===== src/rtl/wb_pkg.sv =====
// Shared types and age helpers for the writeback arbitration queue bank.
// Entry fields are stored at a fixed maximum width so that one struct type
// serves every parameterisation. Modules zero-extend narrower fields into it.
package wb_pkg;

  localparam int unsigned WB_SEQ_MAX_W  = 16;
  localparam int unsigned WB_ADDR_MAX_W = 16;

  typedef struct packed {
    logic [31:0]              pc;
    logic [WB_SEQ_MAX_W-1:0]  seq_num;
    logic [WB_ADDR_MAX_W-1:0] waddr;
    logic [31:0]              wdata;
    logic                     wen;
    logic                     live;
  } wb_entry_t;

  // Distance of s from the oldest in-flight instruction, modulo 2^bits.
  function automatic logic [WB_SEQ_MAX_W-1:0] age(
    input logic [WB_SEQ_MAX_W-1:0] s,
    input logic [WB_SEQ_MAX_W-1:0] head,
    input int unsigned             bits
  );
    logic [WB_SEQ_MAX_W-1:0] mask;
    mask = (bits >= WB_SEQ_MAX_W) ? '1
         : ((WB_SEQ_MAX_W'(1) << bits) - WB_SEQ_MAX_W'(1));
    return (s - head) & mask;
  endfunction

  // True when s is strictly younger than the squashing instruction sq.
  function automatic logic is_younger(
    input logic [WB_SEQ_MAX_W-1:0] s,
    input logic [WB_SEQ_MAX_W-1:0] sq,
    input logic [WB_SEQ_MAX_W-1:0] head,
    input int unsigned             bits
  );
    return age(s, head, bits) > age(sq, head, bits);
  endfunction

endpackage


===== src/rtl/wb_fifo_slot.sv =====
// Per-pipe result FIFO: count-based full/empty, in-place squash of younger
// entries, and automatic drain of a dead head independent of the consumer.
module wb_fifo_slot
  import wb_pkg::*;
#(
  parameter int unsigned p_depth        = 2,
  parameter int unsigned p_seq_num_bits = 5
) (
  input  logic                    clk,
  input  logic                    rst_n,
  input  logic                    i_in_val,
  output logic                    o_in_rdy,
  input  wb_entry_t               i_in_entry,
  input  logic [WB_SEQ_MAX_W-1:0] i_head_seq,
  input  logic                    i_squash_val,
  input  logic [WB_SEQ_MAX_W-1:0] i_squash_seq,
  input  logic                    i_pop,
  output wb_entry_t               o_head,
  output logic                    o_head_live
);

  localparam int unsigned PTR_W = (p_depth > 1) ? $clog2(p_depth) : 1;
  localparam int unsigned CNT_W = $clog2(p_depth + 1);
  localparam logic [PTR_W-1:0] LAST = PTR_W'(p_depth - 1);
  localparam logic [CNT_W-1:0] FULL = CNT_W'(p_depth);

  wb_entry_t        r_mem [p_depth];
  logic [PTR_W-1:0] r_head;
  logic [PTR_W-1:0] r_tail;
  logic [CNT_W-1:0] r_count;
  logic             r_in_rdy;

  logic               w_enq;
  logic               w_deq;
  logic               w_nonempty;
  logic               w_head_live;
  logic [CNT_W-1:0]   w_count_nxt;
  logic [p_depth-1:0] w_young;

  function automatic logic [PTR_W-1:0] ptr_inc(input logic [PTR_W-1:0] p);
    return (p == LAST) ? '0 : p + PTR_W'(1);
  endfunction

  // The entry's live bit already reflects a same-cycle squash, so a dropped
  // input still completes its handshake and occupies a slot as a dead entry.
  assign w_enq       = i_in_val & r_in_rdy;
  assign w_nonempty  = (r_count != '0);
  assign w_head_live = w_nonempty & r_mem[r_head].live;
  assign w_deq       = w_nonempty & (~r_mem[r_head].live | i_pop);
  assign w_count_nxt = r_count + CNT_W'(w_enq) - CNT_W'(w_deq);
  assign o_in_rdy    = r_in_rdy;
  assign o_head_live = w_head_live;

  // Flag every stored entry younger than the squashing instruction.
  always_comb begin
    w_young = '0;
    for (int k = 0; k < int'(p_depth); k++) begin
      w_young[k] = i_squash_val &&
                   is_younger(r_mem[k].seq_num, i_squash_seq, i_head_seq, p_seq_num_bits);
    end
  end

  // Present the head with its live bit qualified by occupancy.
  always_comb begin
    o_head      = r_mem[r_head];
    o_head.live = w_head_live;
  end

  // Pointers, count, registered ready and live bits; payload fields are not reset.
  always_ff @(posedge clk or negedge rst_n) begin
    if (!rst_n) begin
      r_head   <= '0;
      r_tail   <= '0;
      r_count  <= '0;
      r_in_rdy <= 1'b1;
      for (int k = 0; k < int'(p_depth); k++) begin
        r_mem[k].live <= 1'b0;
      end
    end else begin
      for (int k = 0; k < int'(p_depth); k++) begin
        if (w_young[k]) begin
          r_mem[k].live <= 1'b0;
        end
      end
      if (w_enq) begin
        r_mem[r_tail] <= i_in_entry;
        r_tail        <= ptr_inc(r_tail);
      end
      if (w_deq) begin
        r_head <= ptr_inc(r_head);
      end
      r_count  <= w_count_nxt;
      r_in_rdy <= (w_count_nxt != FULL);
    end
  end

endmodule


===== src/rtl/wb_arb_queue_bank.sv =====
// Writeback queue bank: one FIFO per execute pipe, oldest-first arbitration
// of live heads onto a single writeback port, with squash purging.
// A shown-but-stalled selection is locked so out_* stays stable until it
// fires or is squashed; newly arriving older results wait behind it.
module wb_arb_queue_bank
  import wb_pkg::*;
#(
  parameter int unsigned p_num_pipes      = 4,
  parameter int unsigned p_depth          = 2,
  parameter int unsigned p_seq_num_bits   = 5,
  parameter int unsigned p_phys_addr_bits = 6
) (
  input  logic                                             clk,
  input  logic                                             rst,
  input  logic [p_num_pipes-1:0]                           in_val,
  output logic [p_num_pipes-1:0]                           in_rdy,
  input  logic [p_num_pipes-1:0][31:0]                     in_pc,
  input  logic [p_num_pipes-1:0][p_seq_num_bits-1:0]       in_seq_num,
  input  logic [p_num_pipes-1:0][p_phys_addr_bits-1:0]     in_waddr,
  input  logic [p_num_pipes-1:0][31:0]                     in_wdata,
  input  logic [p_num_pipes-1:0]                           in_wen,
  output logic                                             out_val,
  input  logic                                             out_rdy,
  output logic [31:0]                                      out_pc,
  output logic [p_seq_num_bits-1:0]                        out_seq_num,
  output logic [p_phys_addr_bits-1:0]                      out_waddr,
  output logic [31:0]                                      out_wdata,
  output logic                                             out_wen,
  input  logic [p_seq_num_bits-1:0]                        head_seq_num,
  input  logic                                             squash_val,
  input  logic [p_seq_num_bits-1:0]                        squash_seq_num
);

  localparam int unsigned P = p_num_pipes;

  logic [WB_SEQ_MAX_W-1:0] w_base_seq;
  logic [WB_SEQ_MAX_W-1:0] w_sq_seq;
  wb_entry_t               w_head [P];
  logic [WB_SEQ_MAX_W-1:0] w_age  [P];
  logic [P-1:0]            w_head_live;
  logic [P-1:0]            w_cand;
  logic [P-1:0]            w_arb_oh;
  logic [P-1:0]            w_lock_oh;
  logic [P-1:0]            w_sel_oh;
  logic [P-1:0]            w_pop;
  logic [P-1:0]            r_lock_oh;
  wb_entry_t               w_out;
  logic                    w_unused_out;

  assign w_base_seq = WB_SEQ_MAX_W'(head_seq_num);
  assign w_sq_seq   = WB_SEQ_MAX_W'(squash_seq_num);

  for (genvar g = 0; g < P; g++) begin : g_pipe
    wb_entry_t w_in_entry;

    // Widen the incoming result and mark it dead if a same-cycle squash covers it.
    always_comb begin
      w_in_entry         = '0;
      w_in_entry.pc      = in_pc[g];
      w_in_entry.seq_num = WB_SEQ_MAX_W'(in_seq_num[g]);
      w_in_entry.waddr   = WB_ADDR_MAX_W'(in_waddr[g]);
      w_in_entry.wdata   = in_wdata[g];
      w_in_entry.wen     = in_wen[g];
      w_in_entry.live    = !(squash_val &&
                             is_younger(w_in_entry.seq_num, w_sq_seq, w_base_seq, p_seq_num_bits));
    end

    wb_fifo_slot #(
      .p_depth       (p_depth),
      .p_seq_num_bits(p_seq_num_bits)
    ) u_slot (
      .clk         (clk),
      .rst_n       (rst),
      .i_in_val    (in_val[g]),
      .o_in_rdy    (in_rdy[g]),
      .i_in_entry  (w_in_entry),
      .i_head_seq  (w_base_seq),
      .i_squash_val(squash_val),
      .i_squash_seq(w_sq_seq),
      .i_pop       (w_pop[g]),
      .o_head      (w_head[g]),
      .o_head_live (w_head_live[g])
    );

    // A head being squashed this cycle is withheld so it cannot fire.
    assign w_cand[g] = w_head_live[g] &&
                       !(squash_val && is_younger(w_head[g].seq_num, w_sq_seq, w_base_seq, p_seq_num_bits));
    assign w_age[g]  = age(w_head[g].seq_num, w_base_seq, p_seq_num_bits);
  end

  // Pairwise age comparison: a candidate wins when no other candidate is older.
  always_comb begin
    w_arb_oh = '0;
    for (int i = 0; i < int'(P); i++) begin
      w_arb_oh[i] = w_cand[i];
      for (int j = 0; j < int'(P); j++) begin
        if ((j != i) && w_cand[j] && (w_age[j] < w_age[i])) begin
          w_arb_oh[i] = 1'b0;
        end
      end
    end
  end

  // A still-valid locked head overrides fresh arbitration to keep out_* stable.
  assign w_lock_oh = r_lock_oh & w_cand;
  assign w_sel_oh  = (|w_lock_oh) ? w_lock_oh : w_arb_oh;
  assign out_val   = |w_cand;
  assign w_pop     = w_sel_oh & {P{out_rdy}};

  // One-hot output mux; all zeros when nothing is selected.
  always_comb begin
    w_out = '0;
    for (int i = 0; i < int'(P); i++) begin
      if (w_sel_oh[i]) begin
        w_out = w_head[i];
      end
    end
  end

  assign out_pc       = w_out.pc;
  assign out_seq_num  = w_out.seq_num[p_seq_num_bits-1:0];
  assign out_waddr    = w_out.waddr[p_phys_addr_bits-1:0];
  assign out_wdata    = w_out.wdata;
  assign out_wen      = w_out.wen;
  assign w_unused_out = ^{w_out.seq_num, w_out.waddr, w_out.live};

  // Remember which head is on display while the consumer stalls.
  always_ff @(posedge clk or negedge rst) begin
    if (!rst) begin
      r_lock_oh <= '0;
    end else begin
      r_lock_oh <= (out_val && !out_rdy) ? w_sel_oh : '0;
    end
  end

endmodule

===== config.mk =====
export PLATFORM = ihp-sg13g2
export DESIGN_NAME = wb_arb_queue_bank
export DESIGN_NICKNAME = d
export VERILOG_FILES = /design/src/rtl/wb_pkg.sv /design/src/rtl/wb_fifo_slot.sv /design/src/rtl/wb_arb_queue_bank.sv
export SDC_FILE = /design/constraint.sdc
export NUM_CORES = 1
export LEC_CHECK = 0
export ABC_AREA = 1
export BUFFER_PORTS_ARGS = -buffer_cell sg13g2_buf_2
export CORE_MARGIN = 20
export CORE_UTILIZATION = 50
export DETAILED_ROUTE_END_ITERATION = 16
export PLACE_DENSITY_LB_ADDON = 0.2
export REMOVE_ABC_BUFFERS = 1
export SLEW_MARGIN = 30
export SYNTH_ARGS = -nofsm -noshare
export SYNTH_HDL_FRONTEND = slang
export SYNTH_SLANG_ARGS = --single-unit

===== constraint.sdc =====
create_clock -name clk -period 3.5 [get_ports clk]
set_input_delay 0.525 -clock clk [delete_from_list [all_inputs] [get_ports clk]]
set_output_delay 0.525 -clock clk [all_outputs]
set_load 0.05 [all_outputs]

==> impl_results.md, run 1 <==
- Max-fanout violation count: 1
- GRT overflow: 0
- GRT Overall Usage: 11.8%
- WL/cell: around 25 um
- CTS Buf Count: 97
- FILL cells: ~6400
- Final max-slew violation count: 0
- Worst min path class: reg2reg
- Sinks on Clock Net: between 600 and 700
- Maximum root-to-sink buffer count: 3
- Largest net degree at the start of global routing: 17
- Metal4 WL: 5240 um
- RSZ-0062 raised after global routing: yes
- Final setup TNS: -131 ps
- Syn_area_per_cell: 14.6 um2
- Final setup vio count: 11
- Vias per cell: around 5.4
- Port buffer count: 402
- Cell taking the most area after synthesis: dfrbpq_1
- ANT cells: 0
- Register area share after synthesis: 50.0%
- CP max FO: 6
- CP max stage delay: 210 ps
- CTS tree: done
- Rows: 92
- Nets@finish: 6052
- Mux contribution to synthesized area: 2.08%
- Slew margin rel.: 58.5%
- Clk_skew: 12.1 ps
- H-tree lvl count: 4
- WS Path Type: in2out
- Slew @ Worst Pin: ~1000 ps
- Critical Path RT: 2970 ps
- DRC viols: 0
- CTS Root Cell: buf_16
- Clock Latency Late Sink: 340 ps
- Hold Vio Cnt, Final: 0
- Die Wd: just under 400 um
- Worst path slowest cell: buf_4
- Syn Std Cell Area: 0.0627 mm2
- Worst Setup Slack, final: -53.7 ps
- Period minus WS final: about 3600 ps
- Die area: 0.155 mm2
- Final period util: 102%
- Vias in the first global route: about 32000
- Drt first pass iters: 6
- Synth top area cells: dfrbpq_1, o21ai_1, nand2_1
- P&R area growth vs syn: 27.2%
- WP data arrival: 3030 ps
- Max Freq: between 0.2 and 0.3 GHz
- Synth Instances: 4308
- Initial antenna violation count: 0
- Most common cell on crit path: nand2_2
- Worst setup SP type: input port
- Post-synthesis simple-gate area fraction: 18.6%
- Crit end category: output port
- CP cell instances: buf_2 > buf_1 > nor2b_1 > a21oi_1 > nand2_1 > nand3_1 > o21ai_1 > xor2_1 > buf_2 > a21oi_1 > a21oi_2 > nand2_2 > nand2_2 > nor3_2 > nand2_2 > nand2_2 > nand2_2 > buf_8 > buf_16 > buf_16 > o21ai_1 > nand3_1 > o21ai_1 > buf_4
- Post-route ant nets: 0
- Synth top area share: 50.0%
- Die height: between 300 and 400 um
- Clk slew on worst S/H paths: 20 ps
- Vias after detailed routing: 31052
- Core Region: about 0.12 mm2
- # IOs: 403
- Wire length on Metal3: roughly 65000 um
- Placer Congestion: 0.556
- Share of layout cells above drive strength 1: 13.7%
- First-pass GRT wire length: about 220000 um
- Pre-CTS WS: -137 ps
- Distinct cells, synth: 35
- Yosys reg bits: 640
- Most frequent cells in the layout: o21ai_1, nand2_1, dfrbpq_1
- Final non-filler cell area: about 0.080 mm2
- Post-synthesis xor/xnor area fraction: 3.29%
- Commonest non-fill, non-tap cell in the layout: o21ai_1
- Dpl cell area: 0.0726 mm2
- Max cap viols: 0
- Total Wirelength: about 150000 um
- DP HPWL: 116000 um
- Top FF cell, synth: dfrbpq_1
- Initial DRC Count: 1536
- Post-synthesis compound-gate area fraction: 18.0%
- Failing checks: max-fanout violations, negative setup slack
- Tap cell count: 0
- Metal2 WL: between 70000 and 80000 um
- Syn. warnings: 9
- Status: complete, but fails checks
- Initial core utilization: about half
- Final core occ: 64.8%
- Largest family of logic cells by synthesized area: simple AND/OR/NAND/NOR gates
==> flip-flops by register name, summed over array words and instances, names as in the netlist <==
signal / cells
g_pipe.u_slot.o_in_rdy: 4
g_pipe.u_slot.r_count: 8
g_pipe.u_slot.r_head: 4
g_pipe.u_slot.r_mem: 616
g_pipe.u_slot.r_tail: 4
r_lock_oh: 4
==> per-stage QoR <==
step,cells,hold slack [ps]
after floorplan,4614,266
after global placement,5523,275
after detailed placement,5523,279
after CTS,5684,286
after global routing,5728,289
final,5728,283
==> logic make-up after synthesis <==
logic type / after synthesis
compound gates: 1232
mux: 72
buf+inv: 733
flops: 640
other cells: 1
xor+xnor: 142
simple gates: 1488
==> worst paths after layout <==
check,end,depth (start not counted),startpoint,slack [ps]
worst min-delay path,g_pipe[0].u_slot.r_mem[76],2,g_pipe[0].u_slot.r_mem[76],280
min in group asynchronous,g_pipe[3].u_slot.r_mem[98],2,rst,570
max in group asynchronous,r_lock_oh[2],4,rst,2460
worst max-delay path,out_wdata[22],24,head_seq_num[1],-50
worst min register to register,g_pipe[0].u_slot.r_mem[76],2,g_pipe[0].u_slot.r_mem[76],280
worst max register to register,r_lock_oh[1],39,g_pipe[3].u_slot.r_head,40
==> layer usage <==
layer	share of wire, %	track usage (%)	up-vias
Metal3	45	19.8	695
Metal1	-	-	16698
Metal4	3.6	0.157	6
Metal5	0.067	0	-
Metal2	51	28.1	13653
==> cells in the mapped netlist (8+ instances only) <==
| cell | count |
|---|---|
| buf_4 | 12 |
| buf_8 | 15 |
| dfrbpq_1 | 640 |
| inv_1 | 421 |
| nand2b_1 | 176 |
| nor2_1 | 227 |
| buf_1 | 226 |
| inv_2 | 8 |
| buf_2 | 47 |
| a21oi_1 | 154 |
| xnor2_1 | 110 |
| nand4_1 | 8 |
| nand2_2 | 42 |
| nand2_1 | 862 |
| a221oi_1 | 8 |
| o21ai_1 | 1052 |
| mux2_1 | 72 |
| xor2_1 | 32 |
| nor2b_1 | 27 |
| nand3_1 | 125 |
==> critical path: cells and delay by family <==
family | cells | cell delay (ps)
AND/OR/NAND/NOR | 10 | 770
AO/OA/AOI/OAI | 6 | 790
buffers and inverters | 7 | 830
XOR/XNOR | 1 | 120
==> cell type report <==
cell class	instances	area, um2	area share (%)
sequential	640	31400	39.3
multi-input combinational	2934	26600	33.4
timing repair buffer	1017	10500	13.2
tie	608	4410	5.53
clock buffer	97	4400	5.52
inverter	432	2400	3.01
==> timing repair <==
item | 4_1_cts | 5_1_grt
pin swaps | 30 | 84
setup endpoints to repair | 76 | 77
hold buffers | 0 | 0
resized for setup | 94 | 186
setup buffers | 64 | 51
endpoints found under the hold margin | 0 | 0
Power of run 1 is left out: the tool's default activity adds up to more than one toggle a clock period on the data nets, which glitch-free logic cannot reach.
==> run 2, diff against run 1 <==
--- a/config.mk
+++ b/config.mk
@@ -6,12 +6,11 @@
 export NUM_CORES = 1
 export LEC_CHECK = 0
 export ABC_AREA = 1
-export BUFFER_PORTS_ARGS = -buffer_cell sg13g2_buf_2
 export CORE_MARGIN = 20
 export CORE_UTILIZATION = 50
 export DETAILED_ROUTE_END_ITERATION = 16
+export DONT_BUFFER_PORTS = 1
 export PLACE_DENSITY_LB_ADDON = 0.2
-export REMOVE_ABC_BUFFERS = 1
 export SLEW_MARGIN = 30
 export SYNTH_ARGS = -nofsm -noshare
 export SYNTH_HDL_FRONTEND = slang
==> impl_results.md, run 2 (synthesis gave the netlist of run 1 again) <==
- Status: complete, but fails checks
- Failing checks: max-fanout violations, negative setup slack
- Total Wirelength: 152000 um (+4.4%)
- Share of layout cells above drive strength 1: 8.82% (-4.9 points)
- CP max FO: 8 (+2)
- Most frequent cells in the layout: o21ai_1, nand2_1, dfrbpq_1
- FILL cells: 6483 (+0.84%)
- Largest net degree at the start of global routing: 41 (+24)
- H-tree lvl count: 4 (unchanged)
- Pre-CTS WS: -115 ps (+21.7 ps)
- DRC viols: 0 (unchanged)
- ANT cells: 0 (unchanged)
- Worst Setup Slack, final: -206 ps (-153 ps)
- Dpl cell area: 0.0699 mm2 (-3.6%)
- WP data arrival: 3180 ps (+150 ps)
- Slew @ Worst Pin: 660 ps (-381 ps)
- Clk_skew: 9.59 ps (-2.55 ps)
- Delay-heaviest family, CP: buffers and inverters
- Period minus WS final: 3710 ps (+153 ps)
- Rows: 92 (unchanged)
- Worst min path class: reg2reg
- Max Freq: 0.270 GHz (-4.1%)
- Regs by FF count: g_pipe.u_slot.r_mem: 616 flops, g_pipe.u_slot.r_count: 8 flops
- CTS tree: done
- Max-fanout violation count: 1 (unchanged)
- Max FFs per register: 616 (unchanged)
- Vias in the first global route: 30862 (-2.2%)
- Clk slew on worst S/H paths: 20 ps (about the same)
- Drt first pass iters: 6 (unchanged)
- Finished Layout Cells: 5409 (-5.6%)
- CP Buf/Inv Count: 12 (+5)
- Core Region: 0.123 mm2 (unchanged)
- Tap cell count: 0 (unchanged)
- Biggest register: g_pipe.u_slot.r_mem
- Placed cells: 5185 (-6.1%)
- Die area: 0.155 mm2 (unchanged)
- Final period util: 106% (+4.4 points)
- Die height: 394 um (unchanged)
- P&R area growth vs syn: 22.7%
- WS Path Type: reg2out
- Max cap viols: 0 (unchanged)
- Critical Path RT: 2970 ps (about the same)
- Final max-slew violation count: 0 (unchanged)
- GRT overflow: 0 (unchanged)
- Vias per cell: 5.77 (+6.4%)
- CTS Root Cell: buf_16
- Clock Latency Late Sink: 340 ps (about the same)
- # IOs: 403 (unchanged)
- WL/cell: 28.0 um (+11%)
- CP max stage delay: 240 ps (+30 ps)
- Port buffer count: 0 (-100%)
- Final non-filler cell area: 0.0769 mm2 (-3.5%)
- Nets@finish: 5733 (-5.3%)
- Slew margin rel.: 73.7% (+15 points)
- Worst path slowest cell: buf_4
- Crit end category: output port
- CTS Buf Count: 97 (unchanged)
- Post-route ant nets: 0 (unchanged)
- Hold Vio Cnt, Final: 0 (unchanged)
- Initial core utilization: 51.0% (unchanged)
- Maximum root-to-sink buffer count: 3 (unchanged)
- Vias after detailed routing: 31212 (+0.52%)
- Initial DRC Count: 2059 (+34%)
- RSZ-0062 raised after global routing: yes
- Sinks on Clock Net: 640 (unchanged)
- Most common cell on crit path: nand2_2
- CTS Hold Buffers Added: 0 (unchanged)
- DP HPWL: 123000 um (+5.3%)
- First-pass GRT wire length: 221000 um (+2.2%)
- Placer Congestion: 0.550 (-1.0%)
- Final setup vio count: 77 (+66)
- Commonest non-fill, non-tap cell in the layout: o21ai_1
- Initial antenna violation count: 0 (unchanged)
- Die Wd: 394 um (unchanged)
- Worst setup SP type: flip-flop
- GRT Overall Usage: 12.4% (+0.54 points)
==> run 2: worst register-to-register path: cells and delay by family, from the launching register on <==
kind / cells / stage delay [ps]
AOI/OAI and AO/OA: 3 / 240
DFF: 1 / 210
and+or+nand+nor: 11 / 590
buffers and inverters: 33 / 2280
xor gates and xnor gates: 1 / 200
==> run 2: routing by layer <==
layer / global-route usage [%] / wire length (um)
Metal2: 32.5 / 83200
Metal3: 18.3 / 61500
Metal4: 0.135 / 6890
Metal5: 0 / 60
==> run 2: timing repair <==
item / in CTS / in global routing
setup buffers: 95 / 43
setup endpoints to repair: 76 / 77
resized for setup: 157 / 78
pin swaps: 75 / 86
==> run 2: area by class of cell <==
type / count / area, um2 / area share (%)
sequential: 640 / 31400 / 40.8
multi-input combinational: 2934 / 26500 / 34.5
timing repair buffer: 698 / 7800 / 10.1
tie: 608 / 4410 / 5.74
clock buffer: 97 / 4400 / 5.72
inverter: 432 / 2410 / 3.14
==> run 2: final timing paths <==
| path | slack [ps] | depth (start not counted) | startpoint | endpoint |
|---|---|---|---|---|
| min in group asynchronous | 290 | 0 | rst | g_pipe[0].u_slot.o_in_rdy |
| worst max-delay path | -210 | 29 | g_pipe[1].u_slot.r_head | out_pc[12] |
| worst min register to register | 280 | 2 | g_pipe[3].u_slot.r_mem[122] | g_pipe[3].u_slot.r_mem[122] |
| max in group asynchronous | 3160 | 0 | rst | g_pipe[3].u_slot.o_in_rdy |
| worst min-delay path | 280 | 2 | g_pipe[3].u_slot.r_mem[122] | g_pipe[3].u_slot.r_mem[122] |
| worst max register to register | -160 | 48 | g_pipe[1].u_slot.r_head | r_lock_oh[2] |
==> run 2: through the flow <==
step | utilization (%) | TNS, ps | hold WS, ps
floorplan | - | 0 | 266
global placement | 56.9 | -848 | 275
detailed placement | 56.9 | -2200 | 278
CTS | 61.9 | -7520 | 241
global route | 62.5 | -31890 | 238
finish | 62.5 | -8830 | 284
Power of run 2 is left out for the same reason.
